==> config.mk <==
export PLATFORM = asap7
export DESIGN_NAME = reg_writeback_queue_flat
export DESIGN_NICKNAME = d
export VERILOG_FILES = /design/src/rtl/reg_writeback_queue_if.sv /design/src/rtl/reg_writeback_queue.sv /design/src/flat_wrapper.sv
export SDC_FILE = /design/constraint.sdc
export NUM_CORES = 1
export LEC_CHECK = 0
export BUFFER_PORTS_ARGS = -buffer_cell BUFx2_ASAP7_75t_R
export CAP_MARGIN = 25
export CORE_ASPECT_RATIO = 1.5
export CORE_MARGIN = 2
export CORE_UTILIZATION = 25
export CORNER = BC
export CTS_CLUSTER_SIZE = 25
export DETAILED_ROUTE_END_ITERATION = 10
export HOLD_SLACK_MARGIN = 3.0
export PLACE_DENSITY = 0.4
export SLEW_MARGIN = 20
export SYNTH_ARGS = -nofsm -noshare
export SYNTH_HDL_FRONTEND = slang
export SYNTH_SLANG_ARGS = --single-unit
==> constraint.sdc <==
# times in ps, capacitances in fF
create_clock -name clk -period 340 [get_ports clk]
set_input_delay 17 -clock clk [delete_from_list [all_inputs] [get_ports clk]]
set_output_delay 17 -clock clk [all_outputs]
set_load 5 [all_outputs]
==> src/rtl/reg_writeback_queue_if.sv <==
// Result-in / register-write-out bundle for reg_writeback_queue, plus hazard lookup.
// slave = queue side, master = producer/register-file/decode side.
interface reg_writeback_queue_if #(
    parameter int DEPTH = 4,
    parameter int DW    = 32
);
    logic                         res_valid;
    logic                         res_ready;
    logic [4:0]                   res_rd;
    logic [DW-1:0]                res_data;
    logic                         wr_stall;
    logic                         wr_en;
    logic [4:0]                   wr_rd;
    logic [DW-1:0]                wr_data;
    logic [4:0]                   rs;
    logic [4:0]                   rt;
    logic                         hazard_a;
    logic                         hazard_b;
    logic [DW-1:0]                fwd_a_data;
    logic [DW-1:0]                fwd_b_data;
    logic [$clog2(DEPTH+1)-1:0]   count;

    modport slave (
        input  res_valid, res_rd, res_data, wr_stall, rs, rt,
        output res_ready, wr_en, wr_rd, wr_data,
               hazard_a, hazard_b, fwd_a_data, fwd_b_data, count
    );

    modport master (
        output res_valid, res_rd, res_data, wr_stall, rs, rt,
        input  res_ready, wr_en, wr_rd, wr_data,
               hazard_a, hazard_b, fwd_a_data, fwd_b_data, count
    );
endinterface

==> src/rtl/reg_writeback_queue.sv <==
// In-order writeback queue feeding the register file write port; RAW hazard report (REG_WB_FWD_EN adds forwarding).
// Latency: result accepted at edge N is presented on wr_* after N and written at N+1 (when not stalled).
// Backpressure: res_ready = !full (no pass-through when full); wr_stall holds the head in place.
module reg_writeback_queue #(
    parameter int DEPTH = 4,
    parameter int DW    = 32
) (
    input  logic                  clk,
    input  logic                  rst,
    reg_writeback_queue_if.slave  bus
);
    localparam int PW = (DEPTH > 1) ? $clog2(DEPTH) : 1;
    localparam int CW = $clog2(DEPTH + 1);
    localparam logic [CW-1:0] FULL_CNT = CW'(DEPTH);

    typedef struct packed {
        logic [4:0]    rd;
        logic [DW-1:0] data;
    } entry_t;

    entry_t          ent_q [DEPTH];
    logic [DEPTH-1:0] vld_q;
    logic [PW-1:0]   wr_ptr;
    logic [PW-1:0]   rd_ptr;
    logic [CW-1:0]   cnt_q;

    logic full;
    logic empty;
    logic accept;
    logic push;
    logic pop;

    assign full   = (cnt_q == FULL_CNT);
    assign empty  = (cnt_q == '0);
    assign accept = bus.res_valid && !full;
    // r0 writes complete the handshake but never occupy a slot
    assign push   = accept && (bus.res_rd != 5'd0);
    assign pop    = !empty && !bus.wr_stall;

    always_ff @(posedge clk or negedge rst) begin
        if (!rst) begin
            for (int i = 0; i < DEPTH; i++) begin
                ent_q[i] <= '0;
            end
            vld_q  <= '0;
            wr_ptr <= '0;
            rd_ptr <= '0;
            cnt_q  <= '0;
        end else begin
            // push and pop never target the same slot: equal pointers mean empty or full
            if (push) begin
                ent_q[wr_ptr] <= '{rd: bus.res_rd, data: bus.res_data};
                vld_q[wr_ptr] <= 1'b1;
                wr_ptr        <= wr_ptr + 1'b1;
            end
            if (pop) begin
                ent_q[rd_ptr] <= '0;
                vld_q[rd_ptr] <= 1'b0;
                rd_ptr        <= rd_ptr + 1'b1;
            end
            case ({push, pop})
                2'b10:   cnt_q <= cnt_q + 1'b1;
                2'b01:   cnt_q <= cnt_q - 1'b1;
                default: cnt_q <= cnt_q;
            endcase
        end
    end

    assign bus.res_ready = !full;
    assign bus.wr_en     = pop;
    assign bus.wr_rd     = empty ? 5'd0     : ent_q[rd_ptr].rd;
    assign bus.wr_data   = empty ? {DW{1'b0}} : ent_q[rd_ptr].data;
    assign bus.count     = cnt_q;

    logic hit_a;
    logic hit_b;
`ifdef REG_WB_FWD_EN
    logic [DW-1:0] fwd_a;
    logic [DW-1:0] fwd_b;
`endif

    // Walk oldest to youngest so the last match seen is the youngest pending write
    always_comb begin
        hit_a = 1'b0;
        hit_b = 1'b0;
`ifdef REG_WB_FWD_EN
        fwd_a = '0;
        fwd_b = '0;
`endif
        for (int k = 0; k < DEPTH; k++) begin
            automatic logic [PW-1:0] idx = rd_ptr + PW'(k);
            if (vld_q[idx]) begin
                if (ent_q[idx].rd == bus.rs) begin
                    hit_a = 1'b1;
`ifdef REG_WB_FWD_EN
                    fwd_a = ent_q[idx].data;
`endif
                end
                if (ent_q[idx].rd == bus.rt) begin
                    hit_b = 1'b1;
`ifdef REG_WB_FWD_EN
                    fwd_b = ent_q[idx].data;
`endif
                end
            end
        end
    end

    assign bus.hazard_a = hit_a && (bus.rs != 5'd0);
    assign bus.hazard_b = hit_b && (bus.rt != 5'd0);

`ifdef REG_WB_FWD_EN
    assign bus.fwd_a_data = bus.hazard_a ? fwd_a : {DW{1'b0}};
    assign bus.fwd_b_data = bus.hazard_b ? fwd_b : {DW{1'b0}};
`else
    assign bus.fwd_a_data = {DW{1'b0}};
    assign bus.fwd_b_data = {DW{1'b0}};
`endif
endmodule

==> src/flat_wrapper.sv <==
// flat-port wrapper written by rule: the top's interface ports become plain ports
module reg_writeback_queue_flat 
#(
    parameter int DEPTH = 4,
    parameter int DW    = 32
)
  (clk, rst, bus_res_valid, bus_res_rd, bus_res_data, bus_wr_stall, bus_rs, bus_rt, bus_res_ready, bus_wr_en, bus_wr_rd, bus_wr_data, bus_hazard_a, bus_hazard_b, bus_fwd_a_data, bus_fwd_b_data, bus_count);
  reg_writeback_queue_if #(.DEPTH(DEPTH), .DW(DW)) bus_i ();
  input  logic clk;
  input  logic rst;
  input wire logic [$bits(bus_i.res_valid)-1:0] bus_res_valid;
  input wire logic [$bits(bus_i.res_rd)-1:0] bus_res_rd;
  input wire logic [$bits(bus_i.res_data)-1:0] bus_res_data;
  input wire logic [$bits(bus_i.wr_stall)-1:0] bus_wr_stall;
  input wire logic [$bits(bus_i.rs)-1:0] bus_rs;
  input wire logic [$bits(bus_i.rt)-1:0] bus_rt;
  output wire logic [$bits(bus_i.res_ready)-1:0] bus_res_ready;
  output wire logic [$bits(bus_i.wr_en)-1:0] bus_wr_en;
  output wire logic [$bits(bus_i.wr_rd)-1:0] bus_wr_rd;
  output wire logic [$bits(bus_i.wr_data)-1:0] bus_wr_data;
  output wire logic [$bits(bus_i.hazard_a)-1:0] bus_hazard_a;
  output wire logic [$bits(bus_i.hazard_b)-1:0] bus_hazard_b;
  output wire logic [$bits(bus_i.fwd_a_data)-1:0] bus_fwd_a_data;
  output wire logic [$bits(bus_i.fwd_b_data)-1:0] bus_fwd_b_data;
  output wire logic [$bits(bus_i.count)-1:0] bus_count;
  assign bus_i.res_valid = bus_res_valid;
  assign bus_i.res_rd = bus_res_rd;
  assign bus_i.res_data = bus_res_data;
  assign bus_i.wr_stall = bus_wr_stall;
  assign bus_i.rs = bus_rs;
  assign bus_i.rt = bus_rt;
  assign bus_res_ready = bus_i.res_ready;
  assign bus_wr_en = bus_i.wr_en;
  assign bus_wr_rd = bus_i.wr_rd;
  assign bus_wr_data = bus_i.wr_data;
  assign bus_hazard_a = bus_i.hazard_a;
  assign bus_hazard_b = bus_i.hazard_b;
  assign bus_fwd_a_data = bus_i.fwd_a_data;
  assign bus_fwd_b_data = bus_i.fwd_b_data;
  assign bus_count = bus_i.count;
  reg_writeback_queue #(.DEPTH(DEPTH), .DW(DW)) u_core (.clk(clk), .rst(rst), .bus(bus_i));
endmodule
* Yosys cells after proc, flatten, opt, wreduce, memory -nomap -nowiden
Cells that the tools add are included.
Operators by class: add/sub/neg operators 6, $lt $le $gt $ge 14, equality and inequality tests 11, multiplexer cells 52, bitwise operators 10, reduce and logical (&&, ||, !) cells 17
Operators by type and width (count):
- 37-bit two-way mux | 10
- 37-bit binary-select mux with 2-bit select | 4
- 148-bit two-way mux | 2
- 148-bit bitwise AND | 1
- 148-bit bitwise mux | 1
- 37-bit demux with 2-bit select | 2
- 148-bit NOT | 1
- 5-bit == test | 8
- 32-bit two-way mux | 1
- 1-bit two-way mux | 22
- 3-bit greater-or-equal comparator, second input constant | 5
- 2-bit by 3-bit less-than comparator with 1-bit output, second input constant | 5
- 2-bit NOT with 3-bit output | 5
- 5-bit nonzero test | 3
- 1-bit logical AND | 9
- 1-bit binary-select mux with 2-bit select | 4
- 4-bit two-way mux | 2
- 3-bit by 1-bit less-than comparator with 1-bit output, second input constant | 2
- 3-bit case mux with 2 select lines | 1
- 5-bit two-way mux | 1
- 2-bit by 1-bit adder with 2-bit output, second input constant | 2
- 2-bit adder, second input constant | 2
- 4-bit bitwise AND | 1
- 1-bit demux with 2-bit select | 2
- other kinds (11) | 14
Word-level totals: register bits after elaboration 159, input bits 51, logic and storage cells 122

* Logic depth before layout (Yosys ltp)
Gate-level depths: netlist of the first run.
depth after elaboration 14, depth in mapped cells 10, gate-level depth less buffers 7

* Worst setup path after synthesis of the first run
No wires, ideal clock.
path kind register -> register, start register u_core.cnt_q[1], in the netlist u_core.bus.count[1], end register u_core.ent_q[69] in the netlist's numbering, data arrival time 219.3 ps, data required time 325.2 ps, setup slack 106.0 ps, stages on the path, launching flop included 11, buffers on the path 3, period minus slack after synthesis 234.0 ps, cells stage by stage DFFASRHQNx1 NAND2x2 OR2x6 AND3x1 BUFx3 INVx2 OR3x1 BUFx6f BUFx12f NAND2x1 OA211x2
On the way: word-level cells in the longest chain between the ends 7, elaborated cells between the ends (all ways) 10, those cells by class 1 x eq/ne; 2 x mux; 1 x bitwise; 6 x reduce/logical
RTL lines:
- start, declared | RTL line reg_writeback_queue.sv:25 | logic [CW-1:0] cnt_q;
- start signal, assigned | RTL line reg_writeback_queue.sv:62 | 2'b10: cnt_q <= cnt_q + 1'b1;
- start signal, assigned | RTL line reg_writeback_queue.sv:63 | 2'b01: cnt_q <= cnt_q - 1'b1;
- start signal, assigned | RTL line reg_writeback_queue.sv:64 | default: cnt_q <= cnt_q;
- 3-bit == test * | RTL line reg_writeback_queue.sv:33 | assign full = (cnt_q == FULL_CNT);
- 1-bit logical NOT *
- named net bus_res_ready | RTL line flat_wrapper.sv:17 | output wire logic [$bits(bus_i.res_ready)-1:0] bus_res_ready;
- 1-bit logical AND * | RTL line reg_writeback_queue.sv:35 | assign accept = bus.res_valid && !full;
- 1-bit logical AND * | RTL line reg_writeback_queue.sv:37 | assign push = accept && (bus.res_rd != 5'd0);
- 148-bit two-way mux * | RTL line reg_writeback_queue.sv:51 | if (push) begin
- 148-bit bitwise AND (no source line)
- 148-bit two-way mux * | RTL line reg_writeback_queue.sv:56 | if (pop) begin
- end signal, assigned by index | RTL line reg_writeback_queue.sv:52 | ent_q[wr_ptr] <= '{rd: bus.res_rd, data: bus.res_data};
- end, declared | RTL line reg_writeback_queue.sv:21 | entry_t ent_q [DEPTH];
Mark *: on every way through the listed nets, which the timed path passes. The rest lies on a longest branch. A chain may end at the register's enable or synchronous reset.

* Worst setup path after layout of the first run
start register u_core.rd_ptr[1], end output port bus_hazard_a
On the way: word-level cells in the longest chain between the ends 14, elaborated cells between the ends (all ways) 40, those cells by class 3 x add/sub; 4 x eq/ne; 28 x mux; 4 x bitwise; 1 x reduce/logical
RTL lines:
- start, declared | RTL line reg_writeback_queue.sv:24 | logic [PW-1:0] rd_ptr;
- start signal, assigned | RTL line reg_writeback_queue.sv:59 | rd_ptr <= rd_ptr + 1'b1;
- parallel branches: the longest is 12 deep, another holds 2-bit by 1-bit adder with 2-bit output
- 1-bit two-way mux * | RTL line reg_writeback_queue.sv:92 | if (vld_q[idx]) begin
- 1-bit logical AND * | RTL line reg_writeback_queue.sv:109 | assign bus.hazard_a = hit_a && (bus.rs != 5'd0);
- end, declared | RTL line flat_wrapper.sv:21 | output wire logic [$bits(bus_i.hazard_a)-1:0] bus_hazard_a;
Mark *: on every way between the ends. The select of a mux whose other input is x is not followed.

==> results of run 1 <==
==> critical path: cells and delay by family, from the launching register on <==
| family | cells | cell delay (ps) |
|---|---|---|
| simple gates | 3 | 87 |
| buf+inv | 3 | 58 |
| flops | 1 | 39 |
| compound gates | 4 | 58 |
==> worst paths after layout <==
kind | cells after the start | from | slack (ps) | endpoint
worst max-delay path | 10 | u_core.rd_ptr[1] | -43 | bus_hazard_a
worst min-delay path | 4 | rst | 6 | u_core.ent_q[85]
worst max register to register | 9 | u_core.bus.count[1] | 35 | u_core.ent_q[44]
worst min register to register | 1 | u_core.vld_q[2] | 44 | u_core.vld_q[2]
max in group asynchronous | 4 | rst | 277 | u_core.ent_q[132]
min in group clk | 4 | bus_res_data[7] | 6 | u_core.ent_q[7]
==> power by group through the flow <==
stage / combinational (uW) / clock (uW) / sequential (uW)
4_1_cts: 3890 / 864 / 1500
5_1_grt: 4110 / 884 / 1530
3_5_place_dp: 3750 / 0 / 1520
2_1_floorplan: 3220 / 0 / 1480
6_report: 3910 / 847 / 1500
3_3_place_gp: 3750 / 0 / 1520
==> sequential cells by signal, summed over array words and instances, names as in the netlist <==
signal / cells
u_core.bus.count: 3
u_core.ent_q: 148
u_core.rd_ptr: 2
u_core.vld_q: 4
u_core.wr_ptr: 2
==> cell type report <==
class	instances	area [um2]	area share [%]
clock buffer	20	5.79	3.18
clock inverter	12	1.04	0.569
inverter	85	3.76	2.07
multi-input combinational	681	73.3	40.3
sequential	159	60.3	33.1
tap	220	6.42	3.52
tie	223	9.75	5.36
timing repair buffer	274	21.7	11.9
==> Yosys cell counts (5+ instances only) <==
library cell / instances / share of area [%]
OA211x2: 228 / 18
NAND2x1: 193 / 11
DFFASRHQNx1: 159 / 40
BUFx2: 142 / 6.9
INVx1: 84 / 2.4
AO21x1: 62 / 3.6
OA21x2: 45 / 3.1
XNOR2x2: 41 / 4.4
AND2x2: 25 / 1.5
AOI21x1: 17 / 1.3
XOR2x2: 15 / 1.6
BUFx3: 11 / 0.64
AND3x1: 10 / 0.58
OR3x1: 7 / 0.41
NOR2x1: 6 / 0.35
AOI211x1: 5 / 0.58
==> routing by layer <==
layer / global-route usage, % / share of wire, % / up-vias
M1: - / - / 4160
M2: 13.7 / 39 / 6683
M3: 13.6 / 52 / 518
M4: 1.79 / 6.4 / 89
M5: 1.76 / 3.0 / 0
M6: 0 / 0 / 0
M7: 0 / 0 / -
==> logic make-up after synthesis <==
group           Yosys count  synth area share [%]
simple gates            259                  15.5
other cells               2                0.0582
buf+inv                 248                  11.3
flops                   159                  40.1
compound gates          366                  27.1
xor+xnor                 56                  5.98
==> what timing repair did <==
| item | in CTS | in global routing |
|---|---|---|
| setup buffers | 0 | 3 |
| endpoints found under the setup margin | 2 | 2 |
| gates resized for setup | 7 | 13 |
| cloned | 0 | 2 |
| hold buffers | 141 | 3 |
| pin swaps | 1 | 1 |
| hold endpoints to repair | 188 | 7 |
==> stage by stage <==
stage	TNS, ps	instances	hold WS (ps)	utilization [%]	total power (uW)
finish	-84.6	1674	5.60	30.8	6260
global route	-125	1674	4.04	30.8	6520
CTS	0	1666	3.04	30.6	6260
detailed placement	0	1493	32.6	27.6	5260
global placement	0	1493	32.6	27.6	5260
floorplan	0	1311	0.0965	-	4700
==> placed cells by master, fill, tap and decap left out, drive strengths merged, types with 4 or more instances in the layout <==
cell type  netlist  final
OR3              7      7
AOI21           17     17
NAND2          195    195
TIELO            1     64
DFFASRHQN      159    159
NOR2             6      6
XNOR2           41     41
AOI211           5      5
AND3            10     10
OA21            45     45
INV             85     97
AND2            26     26
BUF            163    294
TIEHI            1    159
AO21            62     62
AO22             4      4
XOR2            15     15
OR2              4      4
AND4             4      4
OA211          228    228
==> metrics.txt, run 1 <==
grt total ovfl 0; drt pass-1 iters 3; Place WS ~55 ps; largest net degree at the start of global routing ~120; Sw Share between 30% and 40%; Hold Vio Cnt, Final 0; power share of the clock group a little over an eighth; M4 WL between 200 and 300 um; Slew headroom around a third; Pins Over Slew Limit 0; Sink Count around 160; Min Clock Period, post-route around 380 ps; CTS HTree Levels 4; Diodes inserted 0; Layout Skew 5.18 ps; Die ar. between 800 and 900 um2; Initial Util 25.4%; highest clock rate 2610 MHz; FFs w/ async S/R, synth between 90% and 100%; overall fraction of global-route tracks in use under 10%; NumNets Final 1492; TritonCTS clock tree done; vias per std cell between 6 and 7; root buf cell BUFx8; critical path class register to output pin; logic gate share of total power 62.5%; crit path DAT roughly 370 ps; GP Congestion between 0.5 and 0.6; Flop pwr share around a quarter; Worst EP required about 320 ps; crit-path max FO about 120; synth unique cells 34; final HPWL from detailed placement approximately 2.9 mm; Cells after Synth around 1100; vias in the first global route 10300; Internal ~3800 uW; Clk pin slew, worst setup/hold paths between 10 and 15 ps; 1st-iter DRT viols between 200 and 250; IO buf count 94; M3 wire len 2.30 mm; status finished with violations; Die Y-Extent around 34 um; final wirelength about 4.5 mm; FILL cells between 2000 and 3000; Worst-Margin Slew ~220 ps; final setup margin -43.2 ps; I/O Pins 159; crit path capture type output pin; synthesized cell area 150 um2; average size of a mapped cell roughly 0.14 um2; Pwr Density between 30000 and 40000 mW/mm2; CTS max path bufs 2; sequential fraction of the synthesis area roughly two fifths; share of cells above drive strength 1 between 40% and 50%; core area 592 um2; Vias around 11000; post-route ant nets 0; die width between 20 and 25 um; M2 wire length ~1.7 mm; Final Cell Area about 180 um2; NetSw between 2000 and 2500 uW; slowest CP cell AND2x4; flops & latches, synth roughly 160; P&R area growth vs syn 21.2%; DRC viols 0; Leak Pwr around 0.092 uW; Min-Delay Path Class primary input to async pin; DR WL/cell about 2.7 um; Clock Latency Late Sink approximately 60 ps; Primary FF master, synth DFFASRHQNx1; Max stage delay on crit path 44 ps; Inserted Clock Buffers 17; final setup violating endpoints 2; CP Cell Sequence BUFx3 -> BUFx12f -> AND2x4 -> AOI21x1 -> AND2x2 -> AO21x1 -> AND5x1 -> AO22x1 -> OA21x2 -> BUFx2; global-route wire length before repair ~6.5 mm; startpoint types register; YS warnings 1; max-cap check violation count 0; maximum VDD drop about 8.5 mV; Final period util 113%; Placed Area roughly 160 um2; standard-cell rows 110; violated checks setup timing
No activity file was read; power rests on OpenSTA's default activity.
==> run 2: changes to the inputs <==
- RECOVER_POWER: not set -> 50
==> metrics.txt, run 2 (synthesis gave the netlist of run 1 again) <==
startpoint types register; final wirelength 4.45 mm (unchanged); Reg2Reg Depth 8 (-1); Vias 11500 (+0.12%); max-cap check violation count 0 (unchanged); Placed Cells 1493 (unchanged); post-route ant nets 0 (unchanged); core area 592 um2 (unchanged); Reg2Reg Setup Slack 24 ps (-12 ps); Min Clock Period, post-route 386 ps (+2.43 ps); Worst EP required 323 ps (about the same); final setup violating endpoints 2 (unchanged); crit path capture type output pin; DR WL/cell 2.66 um (unchanged); NumNets Final 1492 (unchanged); TritonCTS clock tree done; Worst-Margin Slew 230 ps (+14.7 ps); critical path class register to output pin; Diodes inserted 0 (unchanged); CTS max path bufs 2 (unchanged); Die ar. 817 um2 (unchanged); Pwr Density 34400 mW/mm2 (+0.11%); maximum VDD drop 8.53 mV (about the same); final HPWL from detailed placement 2.86 mm (unchanged); vias per std cell 6.85 (+0.12%); M4 WL 290 um (+1.4%); overall fraction of global-route tracks in use 6.38% (unchanged); standard-cell rows 110 (unchanged); status finished with violations; final std cells w/o fill 1674 (unchanged); Die Y-Extent 34.0 um (unchanged); Final Cell Area 182 um2 (-0.16%); Leak Pwr 0.0913 uW (-0.45%); die width 24.0 um (unchanged); Slew headroom 28.2% (-4.6 points); share of cells above drive strength 1 46.5% (unchanged); IO buf count 94 (unchanged); final setup margin -45.6 ps (-2.43 ps); Final period util 113% (+0.71 points); Pins Over Slew Limit 0 (unchanged); P&R area growth vs syn 21.0%; I/O Pins 159 (unchanged); M3 wire len 2.30 mm (about the same); root buf cell BUFx8; Hold Crit Depth 4; Clk pin slew, worst setup/hold paths 11 ps (about the same); critical path buffer and inverter count 3 (unchanged); Clock Latency Late Sink 61 ps (about the same); drt pass-1 iters 3 (unchanged); Placed Area 164 um2 (unchanged); Sink Count 159 (unchanged); violated checks setup timing; slowest CP cell AND2x4; crit path DAT 369 ps (+2 ps); largest net degree at the start of global routing 118 (unchanged); DRC viols 0 (unchanged); Max stage delay on crit path 45 ps (about the same); Top reg by flops u_core.ent_q; max FFs per register 148 (unchanged); grt total ovfl 0 (unchanged); CTS HTree Levels 4 (unchanged); GP Congestion 0.531 (unchanged); Initial Util 25.4% (unchanged); most frequent cells in the layout BUFx2, OA211x2, NAND2x1, DFFASRHQNx1, TIEHIx1; global-route wire length before repair 6.47 mm (unchanged); Layout Skew 4.55 ps (-0.633 ps); M2 wire length 1.73 mm (-0.35%); Hold Vio Cnt, Final 0 (unchanged); crit-path max FO 117 (unchanged); FILL cells 2814 (-0.071%); CP Cell Sequence BUFx3 -> BUFx12f -> AND2x4 -> AOI21x1 -> AND2x2 -> AO21x1 -> AND5x1 -> AO22x1 -> OA21x2 -> BUFx2; Min-Delay Path Class primary input to register; 1st-iter DRT viols 265 (+15%); highest clock rate 2590 MHz (-0.63%); Inserted Clock Buffers 17 (unchanged); CP Depth 10 (unchanged); Largest delay share family, worst path simple AND/OR/NAND/NOR gates; commonest non-fill, non-tap cell in the layout BUFx2; vias in the first global route 10300 (unchanged)
run 2: final timing paths:
kind,startpoint,endpoint
worst max register to register,u_core.bus.count[1],u_core.ent_q[10]
max in group asynchronous,rst,u_core.ent_q[39]
worst min-delay path,bus_res_data[7],u_core.ent_q[81]
min in group asynchronous,rst,u_core.ent_q[109]
worst min register to register,u_core.vld_q[2],u_core.vld_q[2]
worst max-delay path,u_core.rd_ptr[1],bus_hazard_a
run 2: area by class of cell:
class | count | area [um2] | area share (%)
timing repair buffer | 274 | 21.5 | 11.8
multi-input combinational | 681 | 73.2 | 40.3
inverter | 85 | 3.76 | 2.07
sequential | 159 | 60.3 | 33.2
tap | 220 | 6.42 | 3.53
clock inverter | 12 | 1.04 | 0.570
clock buffer | 20 | 5.79 | 3.18
tie | 223 | 9.75 | 5.37
run 2: per-layer routing:
metal	vias up	global-route usage, %	part of all wire [%]
M1	4160	-	-
M4	87	1.79	6.5
M3	539	13.6	52
M5	0	1.76	3.0
M7	-	0	0
M2	6678	13.7	39
M6	0	0	0
run 2: worst register-to-register path, stage by stage, from the launching register on:
cell and delay, ps:
DFFASRHQNx1 55, NAND2x2 15, OR2x4 21, AND3x1 38
AND2x2 49, NAND2x1 51, BUFx3 39, OA211x2 30
BUFx2 14
run 2: what timing repair did:
action	in CTS	in global routing
hold buffers	141	3
endpoints found under the setup margin	2	2
pin swaps	1	1
endpoints found under the hold margin	188	7
gates cloned	0	2
setup buffers	0	3
gates resized for setup	7	13
run 2: per-stage QoR:
stage	hold WS, ps	power, uW	setup TNS, ps	worst slack [ps]	utilization, %
finish	6.49	6260	-89.5	-45.6	30.7
floorplan	0.0965	4700	0	106	-
detailed placement	32.6	5260	0	55.2	27.6
global placement	32.6	5260	0	55.8	27.6
CTS	3.04	6260	0	0.774	30.6
global route	4.04	6520	-125	-64.0	30.7
run 2: where the power goes:
| group | switching [uW] | leakage, uW | internal (uW) |
|---|---|---|---|
| Clock | 340 | 0.00656 | 507 |
| Sequential | 285 | 0.0182 | 1220 |
| Combinational | 1840 | 0.0665 | 2070 |
| Total | 2470 | 0.0913 | 3790 |
==> run 3: changes to the inputs <==
- CORE_UTILIZATION: 25 -> 30
- PLACE_DENSITY: 0.4 -> 0.46
==> metrics.txt, run 3 (synthesis gave the netlist of run 1 again) <==
vias in the first global route 10300 (-0.55%); crit path DAT 313 ps (-55 ps); max FFs per register 148 (unchanged); root buf cell BUFx8; P&R area growth vs syn 20.3%; Seq. cell area 60.3 um2 (unchanged); Final Cell Area 181 um2 (-0.57%); drt pass-1 iters 3 (unchanged); CP Cell Sequence BUFx12 -> OA211x2 -> AOI21x1 -> XOR2x2 -> AND4x1 -> AO22x1 -> OA21x2 -> BUFx2; Clock Latency Late Sink 60 ps (about the same); Vias 11600 (+0.86%); M2 wire length 1.61 mm (-7.0%); die width 22.3 um (-7.3%); final wirelength 4.20 mm (-5.6%); core area 491 um2 (-17%); worst reg2reg path startpoint u_core.bus.count[1]; largest net degree at the start of global routing 87 (-26%); DRC viols 0 (unchanged); Power Total 6260 uW (about the same); Diodes inserted 0 (unchanged); crit path capture type output pin; Worst-Margin Slew 230 ps (+0.526 ps); post-route ant nets 0 (unchanged); crit-path max FO 36 (-69%); CP Launch Point u_core.rd_ptr[0]; FILL cells 2551 (-9.3%); Placed Area 163 um2 (-0.37%); vias per std cell 7.03 (+2.7%); slowest CP cell DFFASRHQNx1; Initial Util 30.6% (+5.2 points); Min Clock Period, post-route 330 ps (-55.2 ps); highest clock rate 3030 MHz (+17%); Reg2Reg Setup Slack 19 ps (-4 ps); CP Depth 8 (-2); DR WL/cell 2.56 um (-3.9%); M3 wire len 2.20 mm (-4.4%); global-route wire length before repair 6.23 mm (-3.8%); Largest delay share family, worst path compound AO/OA/AOI/OAI gates; Hold Vio Cnt, Final 0 (unchanged); CTS HTree Levels 4 (unchanged); Sink Count 159 (unchanged); Leak Pwr 0.0908 uW (-0.49%); maximum VDD drop 7.01 mV (-18%); share of cells above drive strength 1 46.1% (-0.44 points); Max stage delay on crit path 55 ps (+10 ps); TNS Setup 0 ps (+89.5 ps); Min-Delay Path Class primary input to register; critical path class register to output pin; Highest Signal Layer M5; Pwr Density 34700 mW/mm2 (+0.61%); CP endpoint bus_hazard_a; I/O Pins 159 (unchanged); CTS max path bufs 2 (unchanged); max-cap check violation count 0 (unchanged); Reg2Reg Depth 9 (+1); most frequent cells in the layout BUFx2, OA211x2, NAND2x1, DFFASRHQNx1, TIEHIx1; overall fraction of global-route tracks in use 7.04% (+0.66 points); startpoint types register; M4 WL 281 um (-3.1%); Slew headroom 28.0% (-0.16 points); Top reg by flops u_core.ent_q; final HPWL from detailed placement 2.74 mm (-3.9%); Die ar. 699 um2 (-14%); Clk pin slew, worst setup/hold paths 10 ps (about the same); Final period util 97.2% (-16 points); Layout Skew 3.94 ps (-0.610 ps); commonest non-fill, non-tap cell in the layout BUFx2; Worst EP required 323 ps (about the same); Die Y-Extent 31.4 um (-7.7%); standard-cell rows 100 (-9.1%); Pins Over Slew Limit 0 (unchanged); critical path buffer and inverter count 2 (-1); Multi-input gate area 73.0 um2 (-0.26%); 1st-iter DRT viols 257 (-3.0%); Inserted Clock Buffers 17 (unchanged); reg2reg end u_core.ent_q[46]; NumNets Final 1482 (-0.67%); IO buf count 94 (unchanged); grt total ovfl 0 (unchanged); TritonCTS clock tree done; GP Congestion 0.564 (+6.2%); status completed; final setup violating endpoints 0 (-2)
-- run 3: cell count changes in the layout (fill, tap and decap cells not counted), moves of 2 or more --
cell / delta
BUFx2: -9
INVx5: -3
BUFx8: +5
BUFx12: +2
AND2x4: -2
INVx3: -3
AND2x2: +2
-- run 3: cell type report --
class / count / area share [%]
clock buffer: 26 / 3.90
clock inverter: 6 / 0.274
inverter: 85 / 2.10
multi-input combinational: 681 / 40.4
sequential: 159 / 33.4
tap: 200 / 3.23
tie: 223 / 5.40
timing repair buffer: 264 / 11.4
-- run 3: report_power, final --
part,internal (uW),switching [uW]
Sequential,1220,290
Combinational,2030,1810
Clock,597,320
Total,3850,2420
-- run 3: per-stage QoR --
step	util [%]	instances	setup slack [ps]	hold slack, ps
2_1_floorplan	-	1311	106	0.0965
3_3_place_gp	33.2	1474	60.5	25.3
3_5_place_dp	33.2	1474	57.0	25.2
4_1_cts	36.7	1638	1.48	3.04
5_1_grt	36.8	1644	-0.0796	3.38
6_report	36.8	1644	9.56	7.02
-- run 3: worst min-delay path by stage --
stage | from | to | cells after the start
after global placement | rst | u_core.ent_q[76] | 1
final | bus_res_data[3] | u_core.ent_q[40] | 4
after CTS | bus_res_data[19] | u_core.ent_q[19] | 4
after floorplan | rst | u_core.bus.count[0] | 0
after detailed placement | rst | u_core.ent_q[76] | 1
after global routing | bus_res_data[15] | u_core.ent_q[126] | 4
-- run 3: per-layer routing --
metal | vias up | global-route usage [%]
M5 | 0 | 1.87
M3 | 549 | 15.2
M1 | 4140 | -
M7 | - | 0
M2 | 6776 | 15.1
M6 | 0 | 0
M4 | 98 | 1.93
-- run 3: timing repair --
action / CTS / global route
hold buffers: 132 / 3
endpoints found under the setup margin: 2 / 11
endpoints found under the hold margin: 185 / 7
cloned: 0 / 2
gates resized for setup: 3 / 11
pin swaps: 0 / 4
setup buffers: 0 / 1
-- run 3: worst register-to-register path: cells and delay by family (launching register included) --
| family | cells | stage delay [ps] |
|---|---|---|
| flops | 1 | 55 |
| buf+inv | 3 | 51 |
| simple gates | 5 | 178 |
| compound gates | 1 | 23 |
